### src/rtl/i2s_stream_scheduler_if.sv
// i2s_stream_scheduler_if
//  Bundles the two producer handshakes and the word/enable bus towards the
//  i2sMaster transmitter.
//  master : producer/consumer side (drives srcN_valid/left/right, observes the rest)
//  slave  : scheduler side (drives srcN_ready, i2s_en, i2s_left/right, active_src, underrun)
interface i2s_stream_scheduler_if #(
    parameter int DATA_W = 16
);
    logic              src0_valid;
    logic [DATA_W-1:0] src0_left;
    logic [DATA_W-1:0] src0_right;
    logic              src0_ready;
    logic              src1_valid;
    logic [DATA_W-1:0] src1_left;
    logic [DATA_W-1:0] src1_right;
    logic              src1_ready;
    logic              i2s_en;
    logic [DATA_W-1:0] i2s_left;
    logic [DATA_W-1:0] i2s_right;
    logic              active_src;
    logic              underrun;

    modport master (
        output src0_valid, src0_left, src0_right,
        output src1_valid, src1_left, src1_right,
        input  src0_ready, src1_ready,
        input  i2s_en, i2s_left, i2s_right, active_src, underrun
    );

    modport slave (
        input  src0_valid, src0_left, src0_right,
        input  src1_valid, src1_left, src1_right,
        output src0_ready, src1_ready,
        output i2s_en, i2s_left, i2s_right, active_src, underrun
    );
endinterface

### src/rtl/i2s_stream_scheduler.sv
// i2s_stream_scheduler
//  Shares one i2sMaster transmitter between two stereo sources. Each source
//  has its own FWFT FIFO; once per LRCLK frame one source is chosen and its
//  stereo word is presented to the transmitter, whose enable is sequenced
//  through IDLE -> PRIME -> RUN -> DRAIN.
//  Ports:
//   clk      system clock (rising edge)
//   rst      asynchronous active-low reset
//   run_req  1 = stream, 0 = stop after the current frame
//   mode     00 src0, 01 src1, 10 round-robin, 11 src0 priority
//   LRCLK    word-select clock from i2sMaster (asynchronous)
//   mute     only with I2S_SCHED_MUTE_EN defined: zero the presented words
//   bus      i2s_stream_scheduler_if.slave (source handshakes, i2s outputs)
//  Build option: define I2S_SCHED_MUTE_EN to add the mute input.

// Per-source FIFO, first-word-fall-through, holds {left,right}.
module i2s_sched_fifo #(
    parameter int W     = 32,
    parameter int DEPTH = 4
) (
    input  logic                   clk,
    input  logic                   rst,
    input  logic                   push,
    input  logic                   pop,
    input  logic [W-1:0]           wr_data,
    output logic [W-1:0]           rd_data,
    output logic [$clog2(DEPTH):0] count,
    output logic                   ready,
    output logic                   empty
);
    localparam int AW = $clog2(DEPTH);
    localparam int CW = AW + 1;

    logic [W-1:0]  mem [DEPTH];
    logic [AW-1:0] wr_ptr, rd_ptr;
    logic          push_ok, pop_ok;

    assign ready   = (count != CW'(DEPTH));
    assign empty   = (count == '0);
    assign push_ok = push & ready;
    assign pop_ok  = pop & ~empty;
    assign rd_data = mem[rd_ptr];

    // Pointers wrap naturally since DEPTH is a power of two.
    always_ff @(posedge clk or negedge rst) begin
        if (!rst) begin
            wr_ptr <= '0;
            rd_ptr <= '0;
            count  <= '0;
        end else begin
            if (push_ok) wr_ptr <= wr_ptr + 1'b1;
            if (pop_ok)  rd_ptr <= rd_ptr + 1'b1;
            case ({push_ok, pop_ok})
                2'b10:   count <= count + 1'b1;
                2'b01:   count <= count - 1'b1;
                default: ;
            endcase
        end
    end

    // Storage needs no reset: emptiness is tracked by count alone.
    always_ff @(posedge clk) begin
        if (push_ok) mem[wr_ptr] <= wr_data;
    end
endmodule

module i2s_stream_scheduler #(
    parameter int DATA_W      = 16,
    parameter int DEPTH       = 4,
    parameter int SYNC_STAGES = 2
) (
    input  logic       clk,
    input  logic       rst,
    input  logic       run_req,
    input  logic [1:0] mode,
    input  logic       LRCLK,
`ifdef I2S_SCHED_MUTE_EN
    input  logic       mute,
`endif
    i2s_stream_scheduler_if.slave bus
);
    localparam int NSRC = 2;
    localparam int CW   = $clog2(DEPTH) + 1;
    localparam int WW   = 2 * DATA_W;

    typedef enum logic [1:0] {S_IDLE, S_PRIME, S_RUN, S_DRAIN} state_t;

    state_t                     state, state_nx;
    logic [NSRC-1:0]            in_valid, in_ready, pop, empty;
    logic [NSRC-1:0][WW-1:0]    in_data, rd_data;
    logic [NSRC-1:0][CW-1:0]    cnt;
    logic [SYNC_STAGES-1:0]     lr_sync;
    logic                       lr_prev, tick;
    logic                       en, serve, elig_ok, sel, rr, out_zero;
    logic [DATA_W-1:0]          left_q, right_q;
    logic                       active_q, underrun_q;

    // ---------------- source FIFOs ----------------
    assign in_valid   = {bus.src1_valid, bus.src0_valid};
    assign in_data[0] = {bus.src0_left, bus.src0_right};
    assign in_data[1] = {bus.src1_left, bus.src1_right};
    assign bus.src0_ready = in_ready[0];
    assign bus.src1_ready = in_ready[1];

    for (genvar g = 0; g < NSRC; g++) begin : g_src
        i2s_sched_fifo #(.W(WW), .DEPTH(DEPTH)) u_fifo (
            .clk     (clk),
            .rst     (rst),
            .push    (in_valid[g] & in_ready[g]),
            .pop     (pop[g]),
            .wr_data (in_data[g]),
            .rd_data (rd_data[g]),
            .count   (cnt[g]),
            .ready   (in_ready[g]),
            .empty   (empty[g])
        );
    end

    // ---------------- frame tick ----------------
    // Falling edge of the synchronised LRCLK marks the start of the left word.
    always_ff @(posedge clk or negedge rst) begin
        if (!rst) begin
            lr_sync <= '0;
            lr_prev <= 1'b0;
        end else begin
            lr_sync <= {lr_sync[SYNC_STAGES-2:0], LRCLK};
            lr_prev <= lr_sync[SYNC_STAGES-1];
        end
    end
    assign tick = lr_prev & ~lr_sync[SYNC_STAGES-1];

    // ---------------- control FSM ----------------
    always_comb begin
        case (mode)
            2'b00:   elig_ok = (cnt[0] >= CW'(DEPTH / 2));
            2'b01:   elig_ok = (cnt[1] >= CW'(DEPTH / 2));
            default: elig_ok = (cnt[0] >= CW'(DEPTH / 2)) || (cnt[1] >= CW'(DEPTH / 2));
        endcase
    end

    always_ff @(posedge clk or negedge rst) begin
        if (!rst) state <= S_IDLE;
        else      state <= state_nx;
    end

    always_comb begin
        state_nx = state;
        en       = 1'b0;
        serve    = 1'b0;
        case (state)
            S_IDLE:  if (run_req) state_nx = S_PRIME;
            S_PRIME: begin
                if (!run_req)     state_nx = S_IDLE;
                else if (elig_ok) state_nx = S_RUN;
            end
            S_RUN: begin
                en    = 1'b1;
                serve = tick;
                if (!run_req) state_nx = S_DRAIN;
            end
            S_DRAIN: begin
                en    = 1'b1;
                serve = tick;
                if (tick) state_nx = S_IDLE;
            end
            default: state_nx = S_IDLE;
        endcase
    end

    // ---------------- source selection ----------------
    // Mode is only consumed when serve is high, so a change lands on the next frame.
    always_comb begin
        case (mode)
            2'b00:   sel = 1'b0;
            2'b01:   sel = 1'b1;
            2'b10:   sel = (empty[rr] && !empty[~rr]) ? ~rr : rr;
            default: sel = empty[0];
        endcase
        pop = '0;
        if (serve && !empty[sel]) pop[sel] = 1'b1;
    end

`ifdef I2S_SCHED_MUTE_EN
    assign out_zero = mute;
`else
    assign out_zero = 1'b0;
`endif

    // ---------------- presented word ----------------
    always_ff @(posedge clk or negedge rst) begin
        if (!rst) begin
            left_q     <= '0;
            right_q    <= '0;
            active_q   <= 1'b0;
            underrun_q <= 1'b0;
            rr         <= 1'b0;
        end else begin
            underrun_q <= 1'b0;
            if (serve) begin
                active_q   <= sel;
                underrun_q <= empty[sel];
                if (empty[sel] || out_zero) begin
                    left_q  <= '0;
                    right_q <= '0;
                end else begin
                    {left_q, right_q} <= rd_data[sel];
                end
                // Round-robin pointer advances only on a real pop.
                if (mode == 2'b10 && !empty[sel]) rr <= ~rr;
            end
        end
    end

    assign bus.i2s_en     = en;
    assign bus.i2s_left   = left_q;
    assign bus.i2s_right  = right_q;
    assign bus.active_src = active_q;
    assign bus.underrun   = underrun_q;
endmodule
### src/flat_wrapper.sv
// flat-port wrapper written by rule: the top's interface ports become plain ports
module i2s_stream_scheduler_flat 
#(
    parameter int DATA_W      = 16,
    parameter int DEPTH       = 4,
    parameter int SYNC_STAGES = 2
)
  (clk, rst, run_req, mode, LRCLK, bus_src0_valid, bus_src0_left, bus_src0_right, bus_src1_valid, bus_src1_left, bus_src1_right, bus_src0_ready, bus_src1_ready, bus_i2s_en, bus_i2s_left, bus_i2s_right, bus_active_src, bus_underrun);
  i2s_stream_scheduler_if #(.DATA_W(DATA_W)) bus_i ();
  input  logic clk;
  input  logic rst;
  input  logic run_req;
  input  logic [1:0] mode;
  input  logic LRCLK;
  input wire logic [$bits(bus_i.src0_valid)-1:0] bus_src0_valid;
  input wire logic [$bits(bus_i.src0_left)-1:0] bus_src0_left;
  input wire logic [$bits(bus_i.src0_right)-1:0] bus_src0_right;
  input wire logic [$bits(bus_i.src1_valid)-1:0] bus_src1_valid;
  input wire logic [$bits(bus_i.src1_left)-1:0] bus_src1_left;
  input wire logic [$bits(bus_i.src1_right)-1:0] bus_src1_right;
  output wire logic [$bits(bus_i.src0_ready)-1:0] bus_src0_ready;
  output wire logic [$bits(bus_i.src1_ready)-1:0] bus_src1_ready;
  output wire logic [$bits(bus_i.i2s_en)-1:0] bus_i2s_en;
  output wire logic [$bits(bus_i.i2s_left)-1:0] bus_i2s_left;
  output wire logic [$bits(bus_i.i2s_right)-1:0] bus_i2s_right;
  output wire logic [$bits(bus_i.active_src)-1:0] bus_active_src;
  output wire logic [$bits(bus_i.underrun)-1:0] bus_underrun;
  assign bus_i.src0_valid = bus_src0_valid;
  assign bus_i.src0_left = bus_src0_left;
  assign bus_i.src0_right = bus_src0_right;
  assign bus_i.src1_valid = bus_src1_valid;
  assign bus_i.src1_left = bus_src1_left;
  assign bus_i.src1_right = bus_src1_right;
  assign bus_src0_ready = bus_i.src0_ready;
  assign bus_src1_ready = bus_i.src1_ready;
  assign bus_i2s_en = bus_i.i2s_en;
  assign bus_i2s_left = bus_i.i2s_left;
  assign bus_i2s_right = bus_i.i2s_right;
  assign bus_active_src = bus_i.active_src;
  assign bus_underrun = bus_i.underrun;
  i2s_stream_scheduler #(.DATA_W(DATA_W), .DEPTH(DEPTH), .SYNC_STAGES(SYNC_STAGES)) u_core (.clk(clk), .rst(rst), .run_req(run_req), .mode(mode), .LRCLK(LRCLK), .bus(bus_i));
endmodule
### config.mk
export PLATFORM = ihp-sg13g2
export DESIGN_NAME = i2s_stream_scheduler_flat
export DESIGN_NICKNAME = d
export VERILOG_FILES = /design/src/rtl/i2s_stream_scheduler_if.sv /design/src/rtl/i2s_stream_scheduler.sv /design/src/flat_wrapper.sv
export SDC_FILE = /design/constraint.sdc
export NUM_CORES = 1
export LEC_CHECK = 0
export ABC_AREA = 1
export BUFFER_PORTS_ARGS = -buffer_cell sg13g2_buf_2
export CORE_MARGIN = 25
export CORE_UTILIZATION = 58
export DETAILED_ROUTE_END_ITERATION = 8
export GPL_TIMING_DRIVEN = 0
export HOLD_SLACK_MARGIN = 0.02
export PLACE_DENSITY = 0.77
export SYNTH_ARGS = -nofsm -noshare
export SYNTH_HDL_FRONTEND = slang
export SYNTH_SLANG_ARGS = --single-unit
### constraint.sdc
create_clock -name clk -period 1.9 [get_ports clk]
set_clock_uncertainty 0.2 [all_clocks]
set_input_delay 0.38 -clock clk [delete_from_list [all_inputs] [get_ports clk]]
set_output_delay 0.38 -clock clk [all_outputs]
set_load 0.05 [all_outputs]
# After elaboration in Yosys (flattened, before gate mapping)
# Memories as Yosys holds them, arrays and structs flattened.
# Cells that the tools add are included.
# op_classes
addsub	8
order_cmp	6
eq_ne	15
n_mux	31
bitwise_logic	11
n_reduce_logical	16
# op_table
operator	count
two-way mux 32 bit	2
two-way mux 16 bit	2
two-way mux 1 bit	15
two-way mux 2 bit	6
case mux 3 bit (2 select lines)	2
equality test 2 bit, second input constant	5
adder 2 x 1 -> 2 bit, second input constant	4
equality test 2 x 1 -> 1 bit, second input constant	4
case mux 2 bit (4 select lines)	1
AND 1 bit	7
adder 3 x 1 -> 3 bit, second input constant	2
>= comparator 3 x 2 -> 1 bit, second input constant	2
zero test 3 bit	2
less-than comparator 1 x 2 -> 1 bit, second input constant	3
inequality test 3 bit, second input constant	2
subtractor 3 x 1 -> 3 bit, second input constant	2
logical AND 1 bit	4
zero test 2 bit	2
inequality test 2 bit, second input constant	2
NOT 1 bit	4
AND reduction 4 bit	1
nonzero test 2 bit	2
inequality test 3 x 2 -> 1 bit, second input constant	1
case mux 1 bit (3 select lines)	1
8 further kinds	9
# word_totals
regBits	54
mem_bits_rw	256
input_bits	72
out_inout_bits	37
memories	2
# mem_list
memory	depth	word_bits	read_ports	rd_ports_with_merged_regs	wr	line	rtl
u_core.g_src[0].u_fifo.mem	4	32	1	0	1	i2s_stream_scheduler.sv:34	logic [W-1:0] mem [DEPTH];
u_core.g_src[1].u_fifo.mem	4	32	1	0	1	i2s_stream_scheduler.sv:34	

# Longest topological paths before layout
# Gate-level depths: netlist of the first run.
# logic_depth
depth_word	15
mapped_depth	13
mapped_depth_nobuf	11

# Hierarchy
# A second synthesis of the first run with hierarchy kept.
# hier_totals
hier_cells	1651
hier_area_um2	27307.9
# modules_own_cells
module	n_inst	cells_per_inst	area_each_um2	seq_area_each_um2
i2s_sched_fifo at u_core.g_src[1].u_fifo	1	677	11718.0	6613.5
i2s_sched_fifo at u_core.g_src[0].u_fifo	1	675	11465.8	6613.5
i2s_stream_scheduler	1	299	4124.1	1959.6

# Worst setup path before layout of the first run
# Ideal clock, no wire load.
# synth_timing
kind	flip-flop to flip-flop
start	reg u_core.g_src[1].u_fifo.count[0]
end	mem u_core.g_src[1].u_fifo.mem[1][10]
setup_time_ns	0.128
arrival_time_ns	1.252
slack_ns	0.320
stages_incl_launch_ff	11
n_path_buf	3
synth_period_minus_slack_ns	1.580
cell_sequence	dfrbpq_1 -> nor2_2 -> nand2_1 -> nand2_1 -> inv_2 -> nand3_1 -> buf_1 -> buf_4 -> buf_2 -> nand2_1 -> o21ai_1
# synth_between
elab_chain_len	5
# synth_lines
item	line	rtl
start: declaration	i2s_stream_scheduler.sv:27	output logic [$clog2(DEPTH):0] count,
start signal: assignment	i2s_stream_scheduler.sv:54	2'b10: count <= count + 1'b1;
start signal: assignment	i2s_stream_scheduler.sv:55	2'b01: count <= count - 1'b1;
inequality test 3 bit *	i2s_stream_scheduler.sv:38	assign ready = (count != CW'(DEPTH));
via bus_src1_ready	flat_wrapper.sv:22	output wire logic [$bits(bus_i.src1_ready)-1:0] bus_src1_ready;
AND 1 bit	i2s_stream_scheduler.sv:109	.push (in_valid[g] & in_ready[g]),
AND 1 bit *	i2s_stream_scheduler.sv:40	assign push_ok = push & ready;
two-way mux 1 bit *	i2s_stream_scheduler.sv:63	if (push_ok) mem[wr_ptr] <= wr_data;
two-way mux 1 bit (not written as such) *	i2s_stream_scheduler.sv:63	
end: declaration	i2s_stream_scheduler.sv:34	
# Mark *: on every way through the listed nets, which the timed path passes. The rest lies on a longest branch.

# Worst setup path in the final report of the first run
# layout_timing
start	reg u_core.g_src[1].u_fifo.count[1]
end	reg u_core.right_q[15] (netlist: u_core.bus.i2s_right[15])
# layout_between
elab_chain_len	10
# layout_lines
item	line	rtl
zero test 3 bit *	i2s_stream_scheduler.sv:39	assign empty = (count == '0);
two-way mux 1 bit (not written as such) (2 in a row)	i2s_stream_scheduler.sv:176	2'b10: sel = (empty[rr] && !empty[~rr]) ? ~rr : rr;
zero test 1 bit	i2s_stream_scheduler.sv:176	
logical AND 1 bit	i2s_stream_scheduler.sv:176	
two-way mux 1 bit	i2s_stream_scheduler.sv:176	
case mux 1 bit (3 select lines)	i2s_stream_scheduler.sv:173	case (mode)
two-way mux 32 bit (not written as such) / two-way mux 1 bit (equally long branches) (2 in a row)	i2s_stream_scheduler.sv:206, i2s_stream_scheduler.sv:202	
two-way mux 16 bit *	i2s_stream_scheduler.sv:202	if (empty[sel] || out_zero) begin
end signal: assignment	i2s_stream_scheduler.sv:206	{left_q, right_q} <= rd_data[sel];
end: declaration	i2s_stream_scheduler.sv:95	logic [DATA_W-1:0] left_q, right_q;
# Mark *: on every way between the ends. The rest lies on a longest branch, timed or not. The select of a mux whose other input is x is not followed.
# A chain may end at the register's enable or synchronous reset.

==> impl_metrics.yaml, run 1 <==
global_routing:
  grt_pass1_vias: 12492
  grt_max_degree: 9
  grtUsageTotal: 0.112
  overflow: 0
  grt_antenna_before_repair: 0
  grt_pass1_wl_mm: 89.0
placement:
  globalplace.congestion: 0.519
  io_buffers: 108
  hpwl_mm: 46.0
  dpl-instance-area_mm2: 0.0296
  dp.cells: 2072
floorplan:
  rows: 55
  io_pins: 109
  nWellTaps: 0
  core_area_mm2: 0.0438
  start_util: 0.592
  fp.dieH_um: 261
  die_w_um: 261
  dieArea_mm2: 0.0684
logic_synthesis:
  synthTopCellsByArea: "dfrbpq_1 59%, o21ai_1 15%, nand2_1 7.9%"
  seq_area_frac_synth: 0.585
  syn_area_per_cell_um2: 16.3
  synth_top_area_cell: "dfrbpq_1"
  synthesis.area_mm2: 0.0259
  syn-instance-count: 1594
  synth-seq-cells: 310
  synth_top_area_frac: 0.585
  ys_warn_count: 1
  ys.flop_type: "dfrbpq_1"
  synthDistinctLibCells: 26
run:
  max_cap_violations: 0
sta:
  fin_crit_sh: 0.954
  setup_violations: 0
  fin_crit_ns: 1.81
  drv_fanout: 0
  worstMarginPinSlew_ns: 0.271
  hold_viol: 0
  final-max-slew-violation-count: 0
  fmax_ghz: 0.552
  relSlewSlack: 0.892
clock_network:
  clk-insertion-delay-late_ns: 0.31
  cts_buffers: 48
  clkTransAtPathRegs_ns: 0.02
  cts.sinks: 310
  cts_tree: "built"
  cts-root-buf: "buf_8"
  clock_path_buffers: 3
  cts_max_level: 3
hold_path:
  worstHoldPathCells: 2
  min_path_type: "flop to flop"
worst_setup_path:
  r2r_cells: 15
  path_max_fanout: 8
  end_kind: "flop"
  critPathLaunchType: "flop"
  path_class: "flop to flop"
  crit_arrival_ns: 1.78
  worstPathRequired_ns: 1.87
detailed_routing:
  drt-total-wl_mm: 59.6
  wire_per_inst_um: 28.0
  vias_per_cell: 5.88
  first_iter_violations: 919
  postRouteAntennaNets: 0
  drc: 0
  first_pass_iters: 5
  routed-via-count: 12540
power_and_ir_drop:
  p_leak_uw: 0.945
  power_density_mw_per_mm2: 844
  ir_drop_mv: 25.4
layout:
  final_area_mm2: 0.0319
  nets: 2203
  antennaDiodeCount: 0
  final_cell_count_no_fill: 2131
  area_growth_pct: 23.1
  post-route-util: 0.729
  final_layout_size_suffix_gt1_frac: 0.148
run_status:
  outcome: "finished clean"
==> Yosys cell counts, drive strengths merged, types with 3 or more instances <==
cell type and count:
o21ai 422, nand2 317, dfrbpq 310, inv 184, buf 112, a21oi 75, nand3 45, nand2b 33
a22oi 32, a21o 31, nor2 12, xnor2 9, nor3 4, nor2b 3
==> path summary, 6_finish.rpt <==
check                                                  from                          endpoint  slack [ns]
min in group asynchronous                               rst          u_core.bus.i2s_right[14]        0.36
max                         u_core.g_src[1].u_fifo.count[1]          u_core.bus.i2s_right[15]        0.09
max reg2reg                 u_core.g_src[1].u_fifo.count[1]          u_core.bus.i2s_right[15]        0.09
min                        u_core.g_src[0].u_fifo.mem[1][5]  u_core.g_src[0].u_fifo.mem[1][5]        0.09
min reg2reg                u_core.g_src[0].u_fifo.mem[1][5]  u_core.g_src[0].u_fifo.mem[1][5]        0.09
max in group asynchronous                               rst                   u_core.state[1]        0.48
==> logic make-up (layout without fill, tap and decap cells) <==
| logic type | count (synthesis) | count (layout) | share of synthesized area |
|---|---|---|---|
| AOI/OAI and AO/OA | 560 | 560 | 0.202 |
| and+or+nand+nor | 417 | 417 | 0.128 |
| DFF | 310 | 310 | 0.585 |
| buffers and inverters | 296 | 578 | 0.0783 |
| xor gates and xnor gates | 10 | 10 | 0.00560 |
| other | 1 | 256 | 0.000280 |
==> worst max-delay path, stage by stage, from the launching register on <==
cell,delay (ns)
dfrbpq_2,0.20
nor2_2,0.10
nand2_2,0.09
nor2b_1,0.07
nor2b_1,0.05
nand2_2,0.05
nand2_2,0.06
buf_8,0.09
buf_8,0.09
inv_4,0.05
buf_4,0.11
buf_8,0.09
o21ai_1,0.05
o21ai_1,0.22
nand2_2,0.10
o21ai_1,0.05
==> area by class of cell <==
type                    instances  area [um^2]
flip-flops and latches        310        15200
clock buffers                  49         2030
fillers                      2017        11900
multi-input cells             987         8730
repair buffers                232         2080
clock inverters                 1         7.26
inverters                     184         1010
tie cells                     256         1860
plain buffers                 112         1020
==> registers in the layout, summed over array words and instances (netlist names) <==
register                    cells
u_core.state                    2
u_core.rr                       1
u_core.bus.i2s_left            16
u_core.lr_sync                  2
u_core.bus.i2s_right           16
u_core.g_src.u_fifo.wr_ptr      4
u_core.g_src.u_fifo.count       6
u_core.bus.active_src           1
u_core.bus.underrun             1
u_core.g_src.u_fifo.mem       256
u_core.g_src.u_fifo.rd_ptr      4
u_core.lr_prev                  1
==> layout by cell type (no fill, tap or decap), types with 10 or more instances in the layout <==
| cell type | netlist | routed |
|---|---|---|
| o21ai_1 | 422 | 422 |
| dfrbpq_1 | 310 | 308 |
| nand2_1 | 283 | 280 |
| tiehi | 1 | 256 |
| buf_2 | 55 | 200 |
| inv_1 | 179 | 179 |
| buf_1 | 49 | 122 |
| a21oi_1 | 75 | 75 |
| nand3_1 | 45 | 45 |
| buf_16 | 0 | 40 |
| nand2_2 | 34 | 37 |
| nand2b_1 | 33 | 33 |
| a22oi_1 | 32 | 32 |
| a21o_1 | 31 | 31 |
| buf_8 | 5 | 18 |
| nor2_1 | 11 | 11 |
| buf_4 | 3 | 10 |
==> layer usage <==
metal	global-route usage	routed length, um
Metal5	0	13
Metal2	0.274	30200
Metal3	0.182	26700
Metal4	0.00157	2650
==> through the flow <==
stage	total power [uW]	hold WS (ns)	setup slack, ns	setup TNS [ns]
2_1_floorplan	18600	-0.0164	0.320	0
3_3_place_gp	20700	-0.0139	-0.119	-0.541
3_5_place_dp	21400	-0.00618	-0.582	-18.58
4_1_cts	26700	0.0719	0.00157	0
5_1_grt	28200	0.0755	-0.0182	-0.0606
6_report	27000	0.0867	0.0875	0
==> repair_timing <==
action,CTS,global route
setup buffers,3,3
gates cloned,0,0
resized for setup,23,42
hold buffers,3,0
hold endpoints to repair,3,0
setup endpoints to repair,74,235
pin swaps,3,11
==> power by group <==
group,switching (uW),internal (uW),total [uW]
clock,1850,3400,5250
combinational,5070,2660,7730
sequential,1020,13000,14000
(Power assumes the default switching activity.)
==> run 2, diff against run 1 <==
--- a/config.mk
+++ b/config.mk
@@ -8,11 +8,11 @@
 export ABC_AREA = 1
 export BUFFER_PORTS_ARGS = -buffer_cell sg13g2_buf_2
 export CORE_MARGIN = 25
-export CORE_UTILIZATION = 58
+export CORE_UTILIZATION = 30
 export DETAILED_ROUTE_END_ITERATION = 8
 export GPL_TIMING_DRIVEN = 0
 export HOLD_SLACK_MARGIN = 0.02
-export PLACE_DENSITY = 0.77
+export PLACE_DENSITY = 0.43
 export SYNTH_ARGS = -nofsm -noshare
 export SYNTH_HDL_FRONTEND = slang
 export SYNTH_SLANG_ARGS = --single-unit
==> run 2 against run 1 <==
Compared with the run above:
- sequential share of layout area down 0.51 points
- flip-flop and latch count unchanged
- total power up 2.8%
- maximum frequency up 2.2%
- setup slack better by 0.039 ns
- core utilization down 35 points
- cell count unchanged
- sequential power about the same
- hold slack worse by 0.0025 ns
- critical path depth unchanged
- register-to-register slack better by 0.04 ns
- combinational power up 3.2%
- critical path type unchanged
- critical endpoint is now u_core.bus.i2s_left[15]
- highest routed layer is now Metal4
==> impl_metrics.yaml, run 2 (synthesis gave the netlist of run 1 again) <==
run_status:
  outcome: "finished clean"
power_and_ir_drop:
  pwr-share-seq: 0.503
  swShare: 0.296
  pwr-share-clk: 0.209
  pwr-share-comb: 0.288
  p_total_uw: 27700
  power_density_mw_per_mm2: 858
  ir_drop_mv: 11.2
  intPower_uw: 19500
  p_leak_uw: 3.47
  switchingPower_uw: 8220
floorplan:
  fp.dieH_um: 344
  nWellTaps: 0
  rows: 77
  core_area_mm2: 0.0854
  start_util: 0.304
  die_w_um: 344
  dieArea_mm2: 0.118
  io_pins: 109
clock_network:
  cts-root-buf: "buf_16"
  clock_path_buffers: 3
  clkTransAtPathRegs_ns: 0.02
  clk-insertion-delay-late_ns: 0.27
  cts_max_level: 3
  cts_tree: "built"
  cts_buffers: 48
  cts.sinks: 310
sta:
  setup_violations: 0
  final-max-slew-violation-count: 0
  drv_fanout: 0
  fin_crit_ns: 1.77
  hold_viol: 0
  relSlewSlack: 0.873
  worstMarginPinSlew_ns: 0.319
  fmax_ghz: 0.564
  rsz0062_at_grt: "false"
  fin_crit_sh: 0.934
global_routing:
  grt_antenna_before_repair: 0
  overflow: 0
  grtUsageTotal: 0.0751
  grt_max_degree: 9
  grt_pass1_vias: 12681
  grt_pass1_wl_mm: 98.4
layout:
  area_growth_pct: 24.5
  final_layout_size_suffix_gt1_frac: 0.161
  final_common_cell: "o21ai_1"
  post-route-util: 0.378
  final_cell_count_no_fill: 2131
  largest_register_ffs: 256
  top_register: "u_core.g_src.u_fifo.mem"
  antennaDiodeCount: 0
  nets: 2203
  mostFrequentLayoutCells: "422 x o21ai_1, 306 x dfrbpq_1, 280 x nand2_1"
placement:
  io_buffers: 108
  globalplace.congestion: 0.498
  hpwl_mm: 53.4
  dp.cells: 2072
detailed_routing:
  wire_per_inst_um: 32.0
  first_pass_iters: 4
  drc: 0
  routed-via-count: 11855
  postRouteAntennaNets: 0
  vias_per_cell: 5.56
  drt-total-wl_mm: 68.1
  first_iter_violations: 513
worst_setup_path:
  critPathLaunchType: "flop"
  path_max_fanout: 8
  worstPathRequired_ns: 1.84
  crit_arrival_ns: 1.71
  end_kind: "flop"
  path_class: "flop to flop"
  r2r_slack_ns: 0.13
hold_path:
  min_path_type: "flop to flop"
run:
  max_cap_violations: 0
## run 2: power by group through the flow
stage | clock network (uW) | registers [uW] | logic [uW]
2_1_floorplan | 0 | 14200 | 4390
3_3_place_gp | 0 | 14000 | 7280
3_5_place_dp | 0 | 14000 | 7770
4_1_cts | 5860 | 13900 | 7920
5_1_grt | 6100 | 14200 | 8940
6_report | 5790 | 13900 | 7980
## run 2: worst max-delay path: stages (launching register included)
cell and delay (ns):
dfrbpq_1 0.20, nor3_2 0.14, inv_1 0.08, nand2_2 0.05
nand2_2 0.07, nand2_2 0.04, buf_8 0.08, buf_8 0.09
nand3_1 0.12, buf_8 0.11, nand2_2 0.05, buf_2 0.10
buf_8 0.08, buf_4 0.12, nand2_2 0.06, o21ai_1 0.05
## run 2: layout make-up
cell class | instances | area, um^2
fillers | 5521 | 53100
plain buffers | 112 | 1060
inverters | 184 | 1020
tie cells | 256 | 1860
clock inverters | 1 | 7.26
repair buffers | 232 | 2190
clock buffers | 49 | 2220
flip-flops and latches | 310 | 15200
multi-input cells | 987 | 8730
## run 2: what timing repair did
item / in CTS / in global routing
hold buffers: 3 / 0
pin swaps: 11 / 10
gates resized for setup: 51 / 58
hold endpoints to repair: 3 / 0
setup buffers: 5 / 1
setup endpoints to repair: 212 / 242
## run 2: final timing paths
path | cells past startpoint | endpoint | from
setup / recovery | 15 | u_core.bus.i2s_left[15] | u_core.g_src[0].u_fifo.count[2]
hold / removal | 1 | u_core.g_src[1].u_fifo.count[0] | u_core.g_src[1].u_fifo.count[0]
setup reg to reg | 15 | u_core.bus.i2s_left[15] | u_core.g_src[0].u_fifo.count[2]
hold reg to reg | 1 | u_core.g_src[1].u_fifo.count[0] | u_core.g_src[1].u_fifo.count[0]
max in group asynchronous | 5 | u_core.lr_sync[0] | rst
min in group asynchronous | 2 | u_core.g_src[0].u_fifo.wr_ptr[1] | rst
## run 2: routing by layer
| metal | vias to the layer above | global-route usage | share of wire | wire, um |
|---|---|---|---|---|
| Metal5 | - | 0 | 0 | 0 |
| Metal1 | 6315 | - | - | - |
| Metal2 | 5449 | 0.169 | 0.50 | 34200 |
| Metal4 | 0 | 0 | 0.0076 | 516 |
| Metal3 | 91 | 0.134 | 0.49 | 33400 |
## run 2: through the flow
| step | setup WS (ns) | hold slack, ns | cell area, um^2 | TNS (ns) |
|---|---|---|---|---|
| after global placement | -0.322 | -0.0147 | 28800 | -4.54 |
| after floorplan | 0.320 | -0.0164 | 27800 | 0 |
| final | 0.126 | 0.0842 | 32300 | 0 |
| after detailed placement | -0.606 | -0.0121 | 29600 | -30.04 |
| after CTS | -0.0130 | 0.0869 | 32100 | -0.0130 |
| after global routing | 0.000287 | 0.0924 | 32300 | 0 |
==> run 3, diff against run 2 <==
--- a/config.mk
+++ b/config.mk
@@ -10,7 +10,6 @@
 export CORE_MARGIN = 25
 export CORE_UTILIZATION = 30
 export DETAILED_ROUTE_END_ITERATION = 8
-export GPL_TIMING_DRIVEN = 0
 export HOLD_SLACK_MARGIN = 0.02
 export PLACE_DENSITY = 0.43
 export SYNTH_ARGS = -nofsm -noshare
==> constraint.sdc (replaced) <==
create_clock -name clk -period 1.9 [get_ports clk]
set_clock_uncertainty 0.2 [all_clocks]
set_input_delay 0.285 -clock clk [delete_from_list [all_inputs] [get_ports clk]]
set_output_delay 0.285 -clock clk [all_outputs]
set_load 0.05 [all_outputs]
==> run 3 against run 2 <==
Compared with the run above:
- global-route usage shrank 0.96 points
- critical path depth shrank 3
- core utilization shrank 0.30 points
- via count shrank 2.0%
- highest routed layer unchanged
==> impl_metrics.yaml, run 3 (synthesis gave the netlist of run 1 again) <==
sta:
  final-max-slew-violation-count: 0
  fin_crit_sh: 0.910
  hold_viol: 0
  drv_fanout: 0
  relSlewSlack: 0.888
  rsz0062_at_grt: "false"
  setup_violations: 0
  fin_crit_ns: 1.73
  fmax_ghz: 0.578
  worstMarginPinSlew_ns: 0.282
floorplan:
  core_area_mm2: 0.0854
  io_pins: 109
  dieArea_mm2: 0.118
  start_util: 0.304
  die_w_um: 344
  fp.dieH_um: 344
  rows: 77
  nWellTaps: 0
power_and_ir_drop:
  pwr-share-clk: 0.214
  ir_drop_mv: 30.7
  pwr-share-comb: 0.268
  p_total_uw: 27100
  pwr-share-seq: 0.519
  p_leak_uw: 3.48
  power_density_mw_per_mm2: 847
  swShare: 0.290
  switchingPower_uw: 7860
  intPower_uw: 19300
run:
  max_cap_violations: 0
layout:
  fillCellCount: 5560
  antennaDiodeCount: 0
  final_common_cell: "o21ai_1"
  final_layout_size_suffix_gt1_frac: 0.120
  largest_register_ffs: 256
  area_growth_pct: 23.5
  nets: 2181
  top_register: "u_core.g_src.u_fifo.mem"
  mostFrequentLayoutCells: "422 x o21ai_1, 309 x dfrbpq_1, 283 x nand2_1"
  final_area_mm2: 0.0320
clock_network:
  cts-root-buf: "buf_16"
  clkTransAtPathRegs_ns: 0.02
  cts_tree: "built"
  clock_path_buffers: 3
  cts_buffers: 48
  clk-insertion-delay-late_ns: 0.27
  cts_setup_buffers: 0
  cts.sinks: 310
  cts_max_level: 3
placement:
  io_buffers: 108
  dpl-instance-area_mm2: 0.0295
  globalplace.congestion: 0.501
  hpwl_mm: 46.7
global_routing:
  grt_antenna_before_repair: 0
  overflow: 0
  grtUsageTotal: 0.0655
  grt_pass1_wl_mm: 87.6
  grt_max_degree: 9
  grt_pass1_vias: 12013
detailed_routing:
  first_pass_iters: 4
  routed-via-count: 11621
  vias_per_cell: 5.51
  drt-total-wl_mm: 59.5
  postRouteAntennaNets: 0
  first_iter_violations: 491
  drc: 0
  wire_per_inst_um: 28.2
worst_setup_path:
  path_class: "flop to flop"
  path_max_fanout: 8
  end_kind: "flop"
  r2r_slack_ns: 0.17
  crit_arrival_ns: 1.67
  worstPathRequired_ns: 1.84
  critPathLaunchType: "flop"
run_status:
  outcome: "finished clean"
hold_path:
  min_path_type: "input port to flop"
run 3: cell types whose count changed in the layout (fill, tap and decap cells not counted), moves of 5 or more:
cell,change
dlygate4sd3_1,+18
buf_8,-5
buf_1,+42
buf_2,-75
run 3: what timing repair did:
action | CTS | global route
hold endpoints to repair | 45 | 2
resized for setup | 0 | 2
setup endpoints to repair | 0 | 4
hold buffers | 20 | 1
run 3: final cells by class:
| class | instances | area, um^2 | area share |
|---|---|---|---|
| tie cells | 256 | 1860 | 0.0580 |
| clock buffers | 49 | 2220 | 0.0694 |
| flip-flops and latches | 310 | 15200 | 0.474 |
| multi-input cells | 987 | 8720 | 0.272 |
| inverters | 184 | 1010 | 0.0317 |
| clock inverters | 1 | 7.26 | 0.000227 |
| repair buffers | 322 | 3020 | 0.0943 |
run 3: metal layers:
| metal | GRT usage | vias to the layer above | wire length (um) |
|---|---|---|---|
| Metal1 | - | 6264 | - |
| Metal2 | 0.162 | 5272 | 32300 |
| Metal3 | 0.106 | 85 | 26400 |
| Metal4 | 0 | 0 | 815 |
| Metal5 | 0 | - | 0 |
run 3: worst paths after layout:
check | to | cells past startpoint | start
min reg2reg | u_core.g_src[0].u_fifo.mem[1][15] | 2 | u_core.g_src[0].u_fifo.mem[1][15]
min in group asynchronous | u_core.bus.i2s_left[7] | 1 | rst
min | u_core.g_src[1].u_fifo.mem[1][23] | 3 | bus_src1_left[7]
max reg2reg | u_core.bus.i2s_left[2] | 12 | u_core.g_src[0].u_fifo.count[0]
max | u_core.bus.i2s_left[2] | 12 | u_core.g_src[0].u_fifo.count[0]
max in group asynchronous | u_core.g_src[0].u_fifo.count[2] | 3 | rst
run 3: critical path: stages, from the launching register on:
cell      delay [ns]
dfrbpq_1        0.21
nor3_2          0.15
inv_1           0.07
nand2_1         0.05
nand2_2         0.07
nand2_2         0.05
buf_4           0.14
buf_1           0.20
buf_2           0.18
nand3_1         0.09
o21ai_1         0.08
nand2_2         0.06
o21ai_1         0.04
run 3: per-stage QoR:
| step | util | hold WS, ns | setup slack [ns] | instances | TNS [ns] |
|---|---|---|---|---|---|
| final | 0.375 | 0.0615 | 0.171 | 2109 | 0 |
| after global routing | 0.375 | 0.0220 | 0.000587 | 2109 | 0 |
| after CTS | 0.375 | 0.0200 | 0.0619 | 2108 | 0 |
| after detailed placement | 0.345 | -0.0106 | -0.0172 | 2038 | -0.0172 |
| after global placement | 0.345 | -0.0126 | -0.0148 | 2037 | -0.0148 |
| after floorplan | - | -0.0164 | 0.320 | 1849 | 0 |
run 3: power by group through the flow:
stage	sequential, uW	clock [uW]	combinational [uW]
detailed placement	14200	0	7300
CTS	14100	5880	7360
finish	14100	5790	7260
global route	14400	6130	8180
global placement	14200	0	7270
floorplan	14200	0	4390
